[src/rtl/stack_ctrl_pkg.sv]
// Shared types for the return-address stack controller: FSM states, requester ids, size defaults.
package stack_ctrl_pkg;

    localparam int DW_DEF    = 10;
    localparam int DEPTH_DEF = 16;

    typedef enum logic [1:0] {
        IDLE = 2'd0,
        PUSH = 2'd1,
        POP  = 2'd2,
        ERR  = 2'd3
    } state_t;

    typedef enum logic {
        REQ_CORE = 1'b0,
        REQ_IRQ  = 1'b1
    } req_id_t;

endpackage

[src/rtl/stack_arb.sv]
// Fixed-priority arbiter between core and interrupt stack requests; irq beats core, push beats pop.
// Latency: combinational, the caller registers the result.
// Backpressure: none here; a losing request is simply not granted and must stay held.
module stack_arb
    import stack_ctrl_pkg::*;
(
    input  logic    core_push,
    input  logic    core_pop,
    input  logic    irq_push,
    input  logic    irq_pop,
    output logic    grant_vld,
    output req_id_t grant_id,
    output logic    grant_push
);

    always_comb begin
        grant_vld  = 1'b0;
        grant_id   = REQ_CORE;
        grant_push = 1'b0;
        if (irq_push || irq_pop) begin
            grant_vld  = 1'b1;
            grant_id   = REQ_IRQ;
            grant_push = irq_push;
        end else if (core_push || core_pop) begin
            grant_vld  = 1'b1;
            grant_id   = REQ_CORE;
            grant_push = core_push;
        end
    end

endmodule

[src/rtl/stack_ctrl.sv]
// Return-address stack controller: owns the pointer, arbitrates core/irq push and pop, flags ovf/udf.
// Latency: request sampled in IDLE at edge N, op and ack in cycle N+1, IDLE again at N+2.
// Backpressure: requests are held until ack; STACK_CTRL_TRAP_EN makes ovf/udf sticky and parks in ERR.
module stack_ctrl
    import stack_ctrl_pkg::*;
#(
    parameter int DW    = DW_DEF,
    parameter int DEPTH = DEPTH_DEF,
    parameter int AW    = $clog2(DEPTH)
) (
    input  logic          clk,
    input  logic          reset,
    input  logic          core_push,
    input  logic          core_pop,
    input  logic [DW-1:0] core_wdata,
    output logic          core_ack,
    input  logic          irq_push,
    input  logic          irq_pop,
    input  logic [DW-1:0] irq_wdata,
    output logic          irq_ack,
    output logic [DW-1:0] rdata,
    output logic          mem_we,
    output logic [AW-1:0] mem_addr,
    output logic [DW-1:0] mem_wdata,
    input  logic [DW-1:0] mem_rdata,
    output logic [AW:0]   count,
    output logic          full,
    output logic          empty,
    output logic          ovf,
    output logic          udf
);

    localparam logic [AW:0] DEPTH_C = (AW+1)'(DEPTH);

    state_t        state;
    logic [DW-1:0] rdata_q;
    logic          grant_vld;
    req_id_t       grant_id;
    logic          grant_push;
    logic [DW-1:0] wdata_sel;
    logic [DW-1:0] pop_data;
    logic [AW:0]   count_inc;
    logic [AW:0]   count_dec;

    stack_arb u_arb (
        .core_push  (core_push),
        .core_pop   (core_pop),
        .irq_push   (irq_push),
        .irq_pop    (irq_pop),
        .grant_vld  (grant_vld),
        .grant_id   (grant_id),
        .grant_push (grant_push)
    );

    assign wdata_sel = (grant_id == REQ_IRQ) ? irq_wdata : core_wdata;
    assign count_inc = count + 1'b1;
    assign count_dec = count - 1'b1;

    // Popped value is visible during the ack cycle and held afterwards; empty pops return zero.
    assign pop_data = empty ? '0 : mem_rdata;
    assign rdata    = (state == POP) ? pop_data : rdata_q;

    always_ff @(posedge clk or negedge reset) begin
        if (!reset) begin
            state     <= IDLE;
            rdata_q   <= '0;
            core_ack  <= 1'b0;
            irq_ack   <= 1'b0;
            mem_we    <= 1'b0;
            mem_addr  <= '0;
            mem_wdata <= '0;
            count     <= '0;
            full      <= 1'b0;
            empty     <= 1'b1;
            ovf       <= 1'b0;
            udf       <= 1'b0;
        end else begin
            case (state)
                IDLE: begin
                    if (grant_vld) begin
                        state    <= grant_push ? PUSH : POP;
                        core_ack <= (grant_id == REQ_CORE);
                        irq_ack  <= (grant_id == REQ_IRQ);
                        if (grant_push) begin
                            mem_we    <= !full;
                            mem_addr  <= count[AW-1:0];
                            mem_wdata <= wdata_sel;
`ifdef STACK_CTRL_TRAP_EN
                            ovf       <= ovf | full;
`else
                            ovf       <= full;
`endif
                        end else begin
                            mem_addr <= empty ? '0 : count_dec[AW-1:0];
`ifdef STACK_CTRL_TRAP_EN
                            udf      <= udf | empty;
`else
                            udf      <= empty;
`endif
                        end
                    end
                end
                PUSH: begin
                    if (!full) begin
                        count <= count_inc;
                        full  <= (count_inc == DEPTH_C);
                        empty <= 1'b0;
                    end
                    core_ack <= 1'b0;
                    irq_ack  <= 1'b0;
                    mem_we   <= 1'b0;
                    mem_addr <= '0;
`ifdef STACK_CTRL_TRAP_EN
                    // ovf was just set by this op if it faulted; anything earlier would have parked us in ERR.
                    state    <= ovf ? ERR : IDLE;
`else
                    ovf      <= 1'b0;
                    state    <= IDLE;
`endif
                end
                POP: begin
                    rdata_q <= pop_data;
                    if (!empty) begin
                        count <= count_dec;
                        empty <= (count_dec == '0);
                        full  <= 1'b0;
                    end
                    core_ack <= 1'b0;
                    irq_ack  <= 1'b0;
                    mem_addr <= '0;
`ifdef STACK_CTRL_TRAP_EN
                    state    <= udf ? ERR : IDLE;
`else
                    udf      <= 1'b0;
                    state    <= IDLE;
`endif
                end
                default: begin
`ifdef STACK_CTRL_TRAP_EN
                    state <= ERR;
`else
                    state <= IDLE;
`endif
                    core_ack <= 1'b0;
                    irq_ack  <= 1'b0;
                    mem_we   <= 1'b0;
                    mem_addr <= '0;
                end
            endcase
        end
    end

endmodule
[config.mk]
export PLATFORM = ihp-sg13g2
export DESIGN_NAME = stack_ctrl
export DESIGN_NICKNAME = d
export VERILOG_FILES = /design/src/rtl/stack_ctrl_pkg.sv /design/src/rtl/stack_arb.sv /design/src/rtl/stack_ctrl.sv
export SDC_FILE = /design/constraint.sdc
export NUM_CORES = 1
export LEC_CHECK = 0
export BUFFER_PORTS_ARGS = -buffer_cell sg13g2_buf_2
export CAP_MARGIN = 25
export CORE_ASPECT_RATIO = 1.25
export CORE_MARGIN = 20
export CORE_UTILIZATION = 50
export DETAILED_ROUTE_END_ITERATION = 10
export GPL_TIMING_DRIVEN = 0
export PLACE_DENSITY = 0.81
export SYNTH_ARGS = -nofsm -noshare
export SYNTH_HDL_FRONTEND = slang
export SYNTH_SLANG_ARGS = --single-unit
[constraint.sdc]
create_clock -name clk -period 1.1 [get_ports clk]
set_input_delay 0 -clock clk [delete_from_list [all_inputs] [get_ports clk]]
set_output_delay 0 -clock clk [all_outputs]
set_load 0.02 [all_outputs]
; Word level (Yosys, flattened, before mapping)
; Index checks and enable logic that the tools add are counted.
[word_totals]
register_bits = 38
elab_cells = 76
[classes]
addsub = 2
eq_ne = 8
n_mux = 37
bitwise = 2
n_reduce_logical = 15
[op_table]
columns = operator, count
row1 = 10-bit two-way mux, 3
row2 = 1-bit two-way mux, 19
row3 = 4-bit two-way mux, 4
row4 = 3-bit AND reduction, 5
row5 = 5-bit two-way mux, 2
row6 = "2-bit != test, second input constant", 5
row7 = 1-bit one-hot mux with 2 select lines, 5
row8 = 5-bit one-hot mux with 2 select lines, 1
row9 = 2-bit two-way mux, 3
row10 = 2-bit nonzero test, 3
row11 = "5-bit by 1-bit adder with 5-bit output, second input constant", 1
row12 = "5-bit == test, second input constant", 1
row13 = 5-bit zero test, 1
row14 = "5-bit by 1-bit subtractor with 5-bit output, second input constant", 1
row15 = 2-bit AND reduction, 2
row16 = "2-bit by 1-bit == test with 1-bit output, second input constant", 1
row17 = "2-bit == test, second input constant", 1
row18 = 2-bit zero test, 1
row19 = 1-bit logical OR, 2
row20 = 1-bit NOT, 2
row21 = 1-bit zero test, 1

; Longest topological paths before layout
; Gate-level depths: netlist of run 1.
[depth]
ltp_word = 6
mapped_depth = 7
depth_no_buf = 6

; Hierarchy
; Synthesis of run 1 repeated with hierarchy kept, for this count alone.
[hier_totals]
cells_unflattened = 208
area_unflattened_um2 = 3414.5
[modules_own_cells]
columns = mod, instances, cells_per_inst, area_per_inst_um2, seq_area_each_um2
row1 = stack_ctrl, 1, 204, 3374.6, 1861.6
row2 = stack_arb, 1, 4, 39.9, 0.0

; Worst setup path before layout of run 1
; No wires, ideal clock.
[synth_path]
path_kind = register to register
startpoint = reg state[1]
endpoint = reg rdata_q[0]
arrival_ns = 0.833
required_ns = 0.911
setup_slack_ns = 0.078
path_stages_with_launch = 7
path_buffers = 3
period_less_slack_ns = 1.022
path_cell_list = dfrbpq_1 > buf_8 > nor2b_1 > buf_2 > buf_1 > nand3_1 > o21ai_1
[synth_via]
elab_chain_cells = 2
[synth_lines]
columns = element, line_no
row1 = start: declaration, stack_ctrl.sv:35  ; state_t state;
row2 = start signal: assignment, stack_ctrl.sv:81  ; state <= grant_push ? PUSH : POP;
row3 = 2-bit == test, n/a
row4 = 10-bit two-way mux, n/a
row5 = net rdata[0], stack_ctrl.sv:21  ; output logic [DW-1:0] rdata,
row6 = end signal: assignment, stack_ctrl.sv:122  ; rdata_q <= pop_data;
row7 = end: declaration, stack_ctrl.sv:36  ; logic [DW-1:0] rdata_q;
; The timed path passes the listed nets, and every way through them passes these cells.
; A chain may end at the register's enable or synchronous reset.

; Worst setup path in the final report of run 1
[layout_path]
startpoint = reg state[1]
endpoint = out rdata[4]
[layout_via]
elab_chain_cells = 2
[layout_lines]
columns = element, line_no
row1 = 2-bit == test, stack_ctrl.sv:61  ; assign rdata = (state == POP) ? pop_data : rdata_q;
row2 = 10-bit two-way mux, n/a
row3 = end: declaration, stack_ctrl.sv:21
; Every way passes these cells.

==> summary.md, run 1 <==
| Metric | Value |
|---|---|
| CP startpoint | `state[1]$_DFFE_PN0P_` |
| Input/output buffers | `71` |
| Number of synthesis warnings | `1` |
| Final Wtd Congestion | `0.4905` |
| Insertion delay to the later sink of the worst-skew pair | `0.22 ns` |
| Top area cells in the synthesized netlist | `dfrbpq_1 56%, o21ai_1 8.2%, a21oi_1 5.7%` |
| First-pass GRT wire length | `about 13,000 um` |
| Arr. time, crit path | `approximately 1.1 ns` |
| Ports placed on the boundary | `72` |
| Hold Crit Start | `core_wdata[6]` |
| Clock transition at the registers of the reported paths | `0.04 ns` |
| Mapped cell area | `roughly 0.0033 mm^2` |
| Total Metal3 wirelength after detailed routing | `3087 um` |
| Post-route fraction of the period consumed by the critical path | `102.3%` |
| Number of tap cells added at floorplan | `0` |
| Initial DRT Pass Iterations | `4` |
| Routed len/inst | `25.50 um` |
| Floorplan die area | `roughly 0.015 mm^2` |
| Clock sink total | `38` |
| Flip-flop and latch count after synthesis | `38` |
| Count of maximum capacitance violations | `0` |
| Floorplan core area | `0.006301 mm^2` |
| Length of routed Metal4 wiring | `about 550 um` |
| Result of the run | `finished, violations left` |
| Reg-to-reg startpoint | `state[1]$_DFFE_PN0P_` |
| Setup Viol. Count Final | `2` |
| Worst slack at placement | `-0.1990 ns` |
| CTS H-tree lvls | `3` |
| Net count of the finished layout | `between 300 and 400` |
| Unrepaired setup endpoints after global routing | `true` |
| Max-fanout violation count | `0` |
| Final hold violations | `0` |
| Grt total ovfl | `0` |
| Max VDD drop | `roughly 15 mV` |
| Setup crit end kind | `primary output` |
| Number of antenna violations at the first check in global routing | `0` |
| Relative slew slack | `between 90% and 100%` |
| TritonCTS buffer count | `9` |
| Remaining antenna violation count after routing | `0` |
| Number of design rule violations left after detail routing | `0` |
| Most common library cell in the layout ignoring fill and taps | `buf_2` |
| Die extent in x | `113.1 um` |
| Largest net degree at the start of global routing | `9` |
| Syn_nets | `238` |
| Metal2 routed wirelength after detailed routing | `4928 um` |
| Total power density per cell area | `roughly 1100 mW/mm^2` |
| Avg Inst Size Synth | `16.53 um^2` |
| Fraction of layout instances using a drive strength above 1 | `between 30 and 40%` |
| Required @ worst endpoint | `1.10 ns` |
| Antenna fix cells | `0` |
| Static leakage power | `133.9 nW` |
| Number of cells in the finished layout apart from fillers | `roughly 340` |
| Vertical extent of the die | `between 100 and 150 um` |
| Effective utilization at floorplan | `a little over half` |
| Maximum buffer depth of the clock tree | `2` |
| Yosys top cell by area | `dfrbpq_1` |
| Tightest Pin Transition | `0.2384 ns` |
| Smallest setup slack after layout | `-0.02502 ns` |
| Clock period minus worst slack | `about 1.1 ns` |
| Std-Cell Rows | `23` |
| CTS tree | `built` |
| Top cell type's share of synthesized area | `between 50% and 60%` |
| Clock tree skew after final layout | `0.006120 ns` |
| Starting DRC count in detailed routing | `100` |
| Placed instance count | `around 290` |
| Post-detail-place hpwl | `6029 um` |
| Via count of the first global-routing pass | `between 1,500 and 2,000` |
| Critical Setup Path Class | `flip-flop to primary output` |
| Gate count after technology mapping | `just over 200` |
| Clock root cell | `buf_4` |
| Achievable Freq | `0.8889 GHz` |
| Top library cells by usage in the layout, fill and taps aside | `79 x buf_2, 36 x dfrbpq_1, 35 x buf_1` |
| Syn-to-layout area delta | `42.34%` |
| Total Routing Usage GR | `slightly above 8%` |
| Failing checks | `setup timing` |
| Maximum net fanout on the critical path | `8` |
| Total via count after detailed routing | `between 1,500 and 2,000` |
| Kind of start point of the critical path | `flip-flop` |
| DRT Wirelength | `approximately 8600 um` |
| Number of different library cells in the post-synthesis netlist | `26` |
| Number of pins with negative max-slew slack in the final report | `0` |
| Vias/cell | `between 5 and 6` |
| Seq/Total Area, Yosys | `55.76%` |
| Path class of the lowest-slack min-delay path | `input pin to flip-flop` |
what timing repair did:
item | 4_1_cts | 5_1_grt
gates resized for setup | 17 | 13
setup buffers | 14 | 10
hold endpoints to repair | 14 | 0
pin swaps | 6 | 5
hold buffers | 14 | 0
setup endpoints to repair | 36 | 27
area by class of cell:
| type | instances | area, um^2 |
|---|---|---|
| inverter | 18 | 97.98 |
| clock buffer | 9 | 130.6 |
| fill | 279 | 1550 |
| timing repair buffer | 124 | 1236 |
| buffer | 11 | 123.4 |
| sequential | 38 | 1865 |
| clock inverter | 2 | 10.89 |
| multi-input combinational | 134 | 1288 |
metrics by stage:
step	hold slack (ns)	setup TNS (ns)	utilization, %	power (W)	cell area [um^2]
after floorplan	0.09701	0	-	0.003552	3339
after global placement	0.1885	-0.02416	63.20	0.004120	3983
after detailed placement	0.1934	-4.328	65.04	0.004204	4099
after CTS	0.008940	-0.1296	73.77	0.004928	4648
after global routing	0.01322	-0.6115	75.41	0.005241	4752
final	0.02212	-0.03354	75.41	0.005005	4752
registers in the layout, indices dropped and copies added (netlist names), 2 cells and up:
| signal | cells |
|---|---|
| count | 5 |
| mem_wdata | 10 |
| mem_addr | 4 |
| rdata_q | 10 |
| state | 2 |
where the power goes:
| group | switching [W] | total, W | internal (W) |
|---|---|---|---|
| logic | 0.000954 | 0.00166 | 0.000711 |
| clock network | 0.000301 | 0.000606 | 0.000305 |
| registers | 0.000189 | 0.00273 | 0.00255 |
critical path, cell delays in order (launching register included):
cell and delay (ns):
dfrbpq_2 0.20, nor2b_1 0.09, buf_2 0.09, buf_8 0.08, buf_16 0.07, nand3_1 0.12
o21ai_1 0.10, buf_2 0.15
per-layer routing:
metal   part of all wire, %  GRT usage, %
Metal5                    0             0
Metal4                  6.4        0.5084
Metal3                   36         9.995
Metal2                   58         23.36
final timing paths:
| path | end | slack [ns] | cells past startpoint |
|---|---|---|---|
| max | rdata[4] | -0.03 | 7 |
| min | mem_wdata[6]$_DFFE_PN0P_ | 0.02 | 4 |
| max reg2reg | mem_addr[2]$_DFFE_PN0P_ | 0.01 | 7 |
| min reg2reg | mem_wdata[1]$_DFFE_PN0P_ | 0.28 | 2 |
| max in group asynchronous | mem_wdata[3]$_DFFE_PN0P_ | 0.61 | 3 |
| min in group asynchronous | rdata_q[7]$_DFF_PN0_ | 0.12 | 2 |
cell families after synthesis:
group                     Yosys count  share of synthesized area [%]
xor gates and xnor gates            6                          2.609
buffers and inverters              30                          6.305
muxes                               2                          1.087
and+or+nand+nor                    71                          19.02
AOI/OAI and AO/OA                  55                          15.21
DFF                                38                          55.76
cell usage after synthesis:
cell type,n
buf_8,1
nor4_1,1
buf_2,1
nand3_1,13
a21oi_1,21
nor3_1,9
buf_4,1
and4_1,1
mux2_1,2
nor4_2,2
nand2b_1,3
dfrbpq_1,38
nand4_1,1
inv_1,18
a21o_1,1
and2_1,11
nor2b_1,1
xnor2_1,4
nor2_1,8
or3_1,1
a22oi_1,3
xor2_1,2
buf_1,9
o21ai_1,30
or2_1,2
nand2_1,18
No activity file was read; power rests on OpenSTA's default activity.
==> inputs of run 2 (changes only) <==
CORE_UTILIZATION = 54   (was 50)
PLACE_DENSITY = 0.86   (was 0.81)
clock period = 1.3 ns   (was 1.1 ns; I/O delays follow)
==> run 2 against run 1 <==
The flow now finishes without violations. Clock skew about the same. Hold slack worse by 0.0091 ns. Wire length down 0.61%. Critical path depth up 1. Flip-flop and latch count unchanged. Final cell count down 3.9%. Die area down 5.0%. Combinational power down 22%. Critical path type unchanged.
==> summary.md, run 2 (same netlist as run 1, synthesis figures left out) <==
| Metric | Value |
|---|---|
| Number of design rule violations left after detail routing | `0 (unchanged)` |
| Slowest cell on crit path | `dfrbpq_1` |
| Required @ worst endpoint | `1.30 ns (+0.20 ns)` |
| Final Core Density | `79.64% (+4.2 points)` |
| Setup crit end kind | `primary output` |
| Placed instance count | `289 (unchanged)` |
| Metal2 routed wirelength after detailed routing | `4746 um (-3.7%)` |
| Maximum net fanout on the critical path | `8 (unchanged)` |
| Largest net degree at the start of global routing | `9 (unchanged)` |
| Reg-to-reg startpoint | `state[1]$_DFFE_PN0P_` |
| Length of routed Metal4 wiring | `511 um (-7.4%)` |
| Remaining antenna violation count after routing | `0 (unchanged)` |
| Post-route fraction of the period consumed by the critical path | `roughly 94%` |
| Arr. time, crit path | `1.22 ns (+0.09 ns)` |
| Final instance area | `0.004641 mm^2 (-2.3%)` |
| Antenna fix cells | `0 (unchanged)` |
| Result of the run | `completed` |
| CTS H-tree lvls | `3 (unchanged)` |
| Static leakage power | `108.4 nW (-19%)` |
| Floorplan core area | `0.005828 mm^2 (-7.5%)` |
| Count of buffer and inverter cells on the critical path | `5 (+1)` |
| Relative slew slack | `90.17% (-0.32 points)` |
| Number of pins with negative max-slew slack in the final report | `0 (unchanged)` |
| Clock period minus worst slack | `1.223 ns` |
| Reg2reg setup slack | `0.12 ns (+0.11 ns)` |
| TritonCTS buffer count | `9 (unchanged)` |
| Max-fanout violation count | `0 (unchanged)` |
| Number of cells in the finished layout apart from fillers | `323 (-3.9%)` |
| Grt total ovfl | `0 (unchanged)` |
| Gate family responsible for the most delay along the worst path | `buffers and inverters` |
| Series of cell instances along the critical path | `buf_8, buf_8, nor2b_2, buf_8, buf_8, nand3_1, o21ai_1, buf_2` |
| Die extent in x | `110.3 um (-2.4%)` |
| Cell area reported after detailed placement | `0.004099 mm^2 (unchanged)` |
| Net count of the finished layout | `359 (-3.5%)` |
| Number of cells traversed by the worst hold path | `4 (unchanged)` |
| Max VDD drop | `9.997 mV (-35%)` |
| Vertical extent of the die | `127.9 um (-2.6%)` |
| Clock tree skew after final layout | `0.006478 ns (+0.0003581 ns)` |
| Final Wtd Congestion | `0.4971 (+1.3%)` |
| Number of tap cells added at floorplan | `0 (unchanged)` |
| Clock sink total | `38 (unchanged)` |
| Clock transition at the registers of the reported paths | `0.04 ns (about the same)` |
| Endpoint of the worst hold-timing path | `mem_wdata[5]$_DFFE_PN0P_` |
| Worst path most repeated cell | `buf_8` |
| First-pass GRT wire length | `12,580 um (-1.4%)` |
| Syn-to-layout area delta | `39.02%` |
| Hold Crit Start | `core_wdata[5]` |
| Final setup TNS | `0 ns (+0.03354 ns)` |
| Kind of start point of the critical path | `flip-flop` |
| Critical Setup Path Class | `flip-flop to primary output` |
| Routed len/inst | `26.36 um (+3.4%)` |
| Number of antenna violations at the first check in global routing | `0 (unchanged)` |
| Final hold violations | `0 (unchanged)` |
| Worst Hold Margin | `0.01300 ns (-0.009122 ns)` |
| Count of maximum capacitance violations | `0 (unchanged)` |
| Insertion delay to the later sink of the worst-skew pair | `0.23 ns (about the same)` |
| Initial DRT Pass Iterations | `4 (unchanged)` |
| Floorplan die area | `0.01411 mm^2 (-5.0%)` |
| End of the worst register-to-register path | `mem_wdata[7]$_DFFE_PN0P_` |
| Most common library cell in the layout ignoring fill and taps | `buf_2` |
| Top library cells by usage in the layout, fill and taps aside | `74 x buf_2, 38 x dfrbpq_1, 30 x o21ai_1` |
| Vias/cell | `6.053 (+3.3%)` |
| Maximum buffer depth of the clock tree | `2 (unchanged)` |
| Tightest Pin Transition | `0.2464 ns (+0.008011 ns)` |
| Fill cell count | `255 (-8.6%)` |
| Total Metal3 wirelength after detailed routing | `3242 um (+5.0%)` |
| Unrepaired setup endpoints after global routing | `false` |
| Post-detail-place hpwl | `5959 um (-1.2%)` |
| Fraction of layout instances using a drive strength above 1 | `28.48% (-2.2 points)` |
| Setup Viol. Count Final | `0 (-2)` |
| Path class of the lowest-slack min-delay path | `input pin to flip-flop` |
| Std-Cell Rows | `22 (-4.3%)` |
| Effective utilization at floorplan | `57.29% (+4.3 points)` |
| Input/output buffers | `71 (unchanged)` |
| CTS tree | `built` |
| Clock root cell | `buf_4` |
| DRT Wirelength | `8515 um (-0.61%)` |
| Total via count after detailed routing | `1,955 (-0.66%)` |
| Total Routing Usage GR | `8.441% (+0.37 points)` |
| Number of cell instances on the worst register-to-register path | `9 (+2)` |
| Ports placed on the boundary | `72 (unchanged)` |
| Largest stage delay on the critical path | `0.19 ns (about the same)` |
| Total power density per cell area | `890.8 mW/mm^2 (-15%)` |
| Largest registers | `mem_wdata x10, rdata_q x10, count x5` |
| Via count of the first global-routing pass | `1,857 (-0.43%)` |
| Starting DRC count in detailed routing | `93 (-7.0%)` |
| Achievable Freq | `around 0.82 GHz` |
[run 2: worst register-to-register path: stages (launching register included)]
cell and delay, ns:
dfrbpq_1 0.19, buf_8 0.07, buf_8 0.07, or2_1 0.07, buf_4 0.11, nand2b_1 0.10, buf_1 0.11, buf_1 0.17
nand2_1 0.10, o21ai_1 0.05
[run 2: final cells by class]
| type | count | area (um^2) | share of cell area [%] |
|---|---|---|---|
| buffer | 11 | 119.8 | 2.580 |
| sequential | 38 | 1862 | 40.11 |
| timing repair buffer | 111 | 1145 | 24.67 |
| multi-input combinational | 134 | 1276 | 27.48 |
| inverter | 18 | 97.98 | 2.111 |
| clock inverter | 2 | 10.89 | 0.2346 |
| clock buffer | 9 | 130.6 | 2.815 |
[run 2: per-stage QoR]
step	setup WS (ns)	total power (W)
detailed placement	-0.005491	0.003558
floorplan	0.2775	0.003006
CTS	0.006376	0.004127
finish	0.07657	0.004135
global route	0.01852	0.004325
global placement	0.1894	0.003482
[run 2: worst max path at each step]
stage / start / endpoint / slack, ns / cells past startpoint
after floorplan: state[1]$_DFFE_PN0P_ / rdata_q[0]$_DFF_PN0_ / 0.28 / 6
after global placement: state[1]$_DFFE_PN0P_ / mem_addr[0]$_DFFE_PN0P_ / 0.19 / 5
after detailed placement: state[1]$_DFFE_PN0P_ / rdata_q[7]$_DFF_PN0_ / -0.005 / 8
after CTS: state[1]$_DFFE_PN0P_ / rdata[9] / 0.006 / 9
after global routing: state[1]$_DFFE_PN0P_ / mem_wdata[3]$_DFFE_PN0P_ / 0.02 / 9
final: state[1]$_DFFE_PN0P_ / rdata[2] / 0.08 / 8
[run 2: power breakdown]
group	internal [W]	switching, W	total (W)
Sequential	0.00215	0.000160	0.00231
Combinational	0.000541	0.000763	0.00130
Clock	0.000258	0.000263	0.000520
[run 2: timing repair]
action	in CTS	in global routing
gates resized for setup	6	6
endpoints found under the hold margin	19	0
setup endpoints to repair	11	20
pin swaps	0	3
setup buffers	2	3
hold buffers	19	0
[run 2: per-layer routing]
layer	track usage, %	share of wire, %	vias up
Metal1	-	-	955
Metal4	0.8073	6.0	2
Metal2	24.29	56	904
Metal5	0	0.16	-
Metal3	10.82	38	94
==> inputs of run 3 (changes only) <==
CORE_ASPECT_RATIO = not set   (was 1.25)
SKIP_LAST_GASP = 1   (was not set)
==> run 3 against run 2 <==
Hold slack got worse by 0.0056 ns. Maximum frequency fell by 1.1%. Largest power group unchanged. Wire length is 5.2% higher. Power increased by 1.4%. Design area grew 0.20%. First-iteration DRC count increased by 34%.
==> summary.md, run 3 (same netlist as run 1, synthesis figures left out) <==
| Metric | Value |
|---|---|
| Relative slew slack | `90.19% (about the same)` |
| Starting DRC count in detailed routing | `125 (+34%)` |
| Number of pins with negative max-slew slack in the final report | `0 (unchanged)` |
| Clock root cell | `buf_4` |
| Worst Hold Margin | `0.007368 ns (-0.005633 ns)` |
| Design Power | `0.004192 W (+1.4%)` |
| Largest net degree at the start of global routing | `9 (unchanged)` |
| Clock sink total | `38 (unchanged)` |
| Result of the run | `completed` |
| Max-fanout violation count | `0 (unchanged)` |
| Clock tree skew after final layout | `0.005348 ns (-0.001130 ns)` |
| Setup Viol. Count Final | `0 (unchanged)` |
| Tightest Pin Transition | `0.2459 ns (-0.0005233 ns)` |
| Post-detail-place hpwl | `6062 um (+1.7%)` |
| Effective utilization at floorplan | `56.44% (-0.84 points)` |
| Total Routing Usage GR | `8.541% (+0.10 points)` |
| First-pass GRT wire length | `12,990 um (+3.3%)` |
| Top library cells by usage in the layout, fill and taps aside | `74 x buf_2, 37 x dfrbpq_1, 30 x o21ai_1` |
| Total power density per cell area | `901.5 mW/mm^2 (+1.2%)` |
| Largest registers | `mem_wdata x10, rdata_q x10, count x5` |
| Max VDD drop | `8.801 mV (-12%)` |
| CTS tree | `built` |
| Reg-to-reg startpoint | `state[1]$_DFFE_PN0P_` |
| DRT Wirelength | `8957 um (+5.2%)` |
| Floorplan die area | `0.01407 mm^2 (-0.27%)` |
| Achievable Freq | `0.8082 GHz (-1.1%)` |
| Design internal power | `0.002965 W (+0.52%)` |
| Most common library cell in the layout ignoring fill and taps | `buf_2` |
| Cell area reported after detailed placement | `0.004099 mm^2 (unchanged)` |
| Initial DRT Pass Iterations | `4 (unchanged)` |
| CTS H-tree lvls | `3 (unchanged)` |
| Net switching share of the total power | `29.28% (+0.62 points)` |
| Antenna fix cells | `0 (unchanged)` |
| Power share of the clock group | `12.8% (+0.2 points)` |
| Critical Setup Path Class | `flip-flop to flip-flop` |
| Final instance area | `0.004650 mm^2 (+0.20%)` |
| Vias/cell | `5.972 (-1.3%)` |
| Die extent in x | `118.6 um (+7.5%)` |
| Insertion delay to the later sink of the worst-skew pair | `0.22 ns (about the same)` |
| Post-route fraction of the period consumed by the critical path | `95.18% (+1.1 points)` |
| Clock transition at the registers of the reported paths | `0.04 ns (about the same)` |
| Std-Cell Rows | `20 (-9.1%)` |
| CP startpoint | `state[1]$_DFFE_PN0P_` |
| Routed len/inst | `27.48 um (+4.2%)` |
| Grt total ovfl | `0 (unchanged)` |
| Static leakage power | `115.9 nW (+6.9%)` |
| Number of design rule violations left after detail routing | `0 (unchanged)` |
| Worst slack at placement | `-0.002851 ns (+0.002639 ns)` |
| Final hold violations | `0 (unchanged)` |
| Smallest setup slack after layout | `0.06271 ns (-0.01386 ns)` |
| Vertical extent of the die | `118.6 um (-7.3%)` |
| Syn-to-layout area delta | `39.29%` |
| Count of maximum capacitance violations | `0 (unchanged)` |
| Floorplan core area | `0.005915 mm^2 (+1.5%)` |
| Input/output buffers | `71 (unchanged)` |
| Kind of start point of the critical path | `flip-flop` |
| Fill cell count | `246 (-3.5%)` |
| Arr. time, crit path | `1.32 ns (+0.10 ns)` |
| Final Wtd Congestion | `0.5055 (+1.7%)` |
| Hold Crit Start | `irq_wdata[7]` |
| Via count of the first global-routing pass | `1,870 (+0.70%)` |
| TritonCTS buffer count | `9 (unchanged)` |
| Number of tap cells added at floorplan | `0 (unchanged)` |
| Fraction of layout instances using a drive strength above 1 | `28.53% (+0.045 points)` |
| Maximum net fanout on the critical path | `8 (unchanged)` |
| Share of total power in sequential cells | `55.2% (-0.7 points)` |
| Number of antenna violations at the first check in global routing | `0 (unchanged)` |
| Combinational share of power | `32.0% (+0.5 points)` |
| Net switching component of the power | `0.001227 W (+3.6%)` |
| Maximum buffer depth of the clock tree | `2 (unchanged)` |
| Path class of the lowest-slack min-delay path | `input pin to flip-flop` |
| Required @ worst endpoint | `1.38 ns (+0.08 ns)` |
| Net count of the finished layout | `362 (+0.84%)` |
| Clock period minus worst slack | `1.237 ns (+0.01386 ns)` |
| Setup crit end kind | `flip-flop` |
| Total via count after detailed routing | `1,947 (-0.41%)` |
| Remaining antenna violation count after routing | `0 (unchanged)` |
| Ports placed on the boundary | `72 (unchanged)` |
[run 3: cell count changes in the layout (fill, tap and decap cells not counted), sizes merged]
cell         change
buf              +5
dlygate4sd3      -2
[run 3: metrics by stage]
step	util [%]	std cells	TNS, ns
final	78.62	326	0
after global routing	78.62	326	-0.001850
after CTS	77.30	321	0
after detailed placement	69.29	289	-0.002851
after global placement	67.33	273	0
after floorplan	-	202	0
[run 3: final cells by class]
class	count	area [um^2]	area share [%]
clock inverter	2	10.89	0.2341
multi-input combinational	134	1272	27.35
sequential	38	1863	40.07
timing repair buffer	113	1147	24.66
clock buffer	9	130.6	2.809
buffer	12	128.8	2.770
inverter	18	97.98	2.107
[run 3: path summary, 6_finish.rpt]
check,to,slack [ns],depth (start not counted)
min in group asynchronous,rdata_q[3]$_DFF_PN0_,0.15,2
min reg2reg,mem_wdata[1]$_DFFE_PN0P_,0.29,2
max,mem_wdata[0]$_DFFE_PN0P_,0.06,9
max reg2reg,mem_wdata[0]$_DFFE_PN0P_,0.06,9
min,mem_wdata[7]$_DFFE_PN0P_,0.007,3
max in group asynchronous,mem_wdata[4]$_DFFE_PN0P_,0.82,3
[run 3: what timing repair did]
action                                  4_1_cts  5_1_grt
hold endpoints to repair                     17        0
pin swaps                                     1        2
setup buffers                                 4        5
resized for setup                             6        7
endpoints found under the setup margin       14       23
hold buffers                                 17        0
[run 3: power by group through the flow]
stage                     clock (W)  combinational, W  sequential [W]
after CTS                  0.000529           0.00130         0.00231
after global routing       0.000589           0.00145         0.00235
after global placement            0           0.00118         0.00231
final                      0.000535           0.00134         0.00232
after detailed placement          0           0.00123         0.00233
after floorplan                   0          0.000561         0.00244
[run 3: worst max-delay path: stages (launching register included)]
cell      delay, ns
dfrbpq_2       0.19
buf_8          0.07
buf_8          0.07
or2_1          0.08
buf_4          0.11
nand2b_1       0.10
buf_1          0.13
buf_1          0.19
nand2_1        0.11
o21ai_1        0.06
[run 3: per-layer routing]
layer | vias up | routed length [um] | GRT usage [%]
Metal1 | 963 | - | -
Metal3 | 101 | 3258 | 11.14
Metal2 | 883 | 5001 | 24.90
Metal4 | 0 | 698 | 0
Metal5 | - | 0 | 0
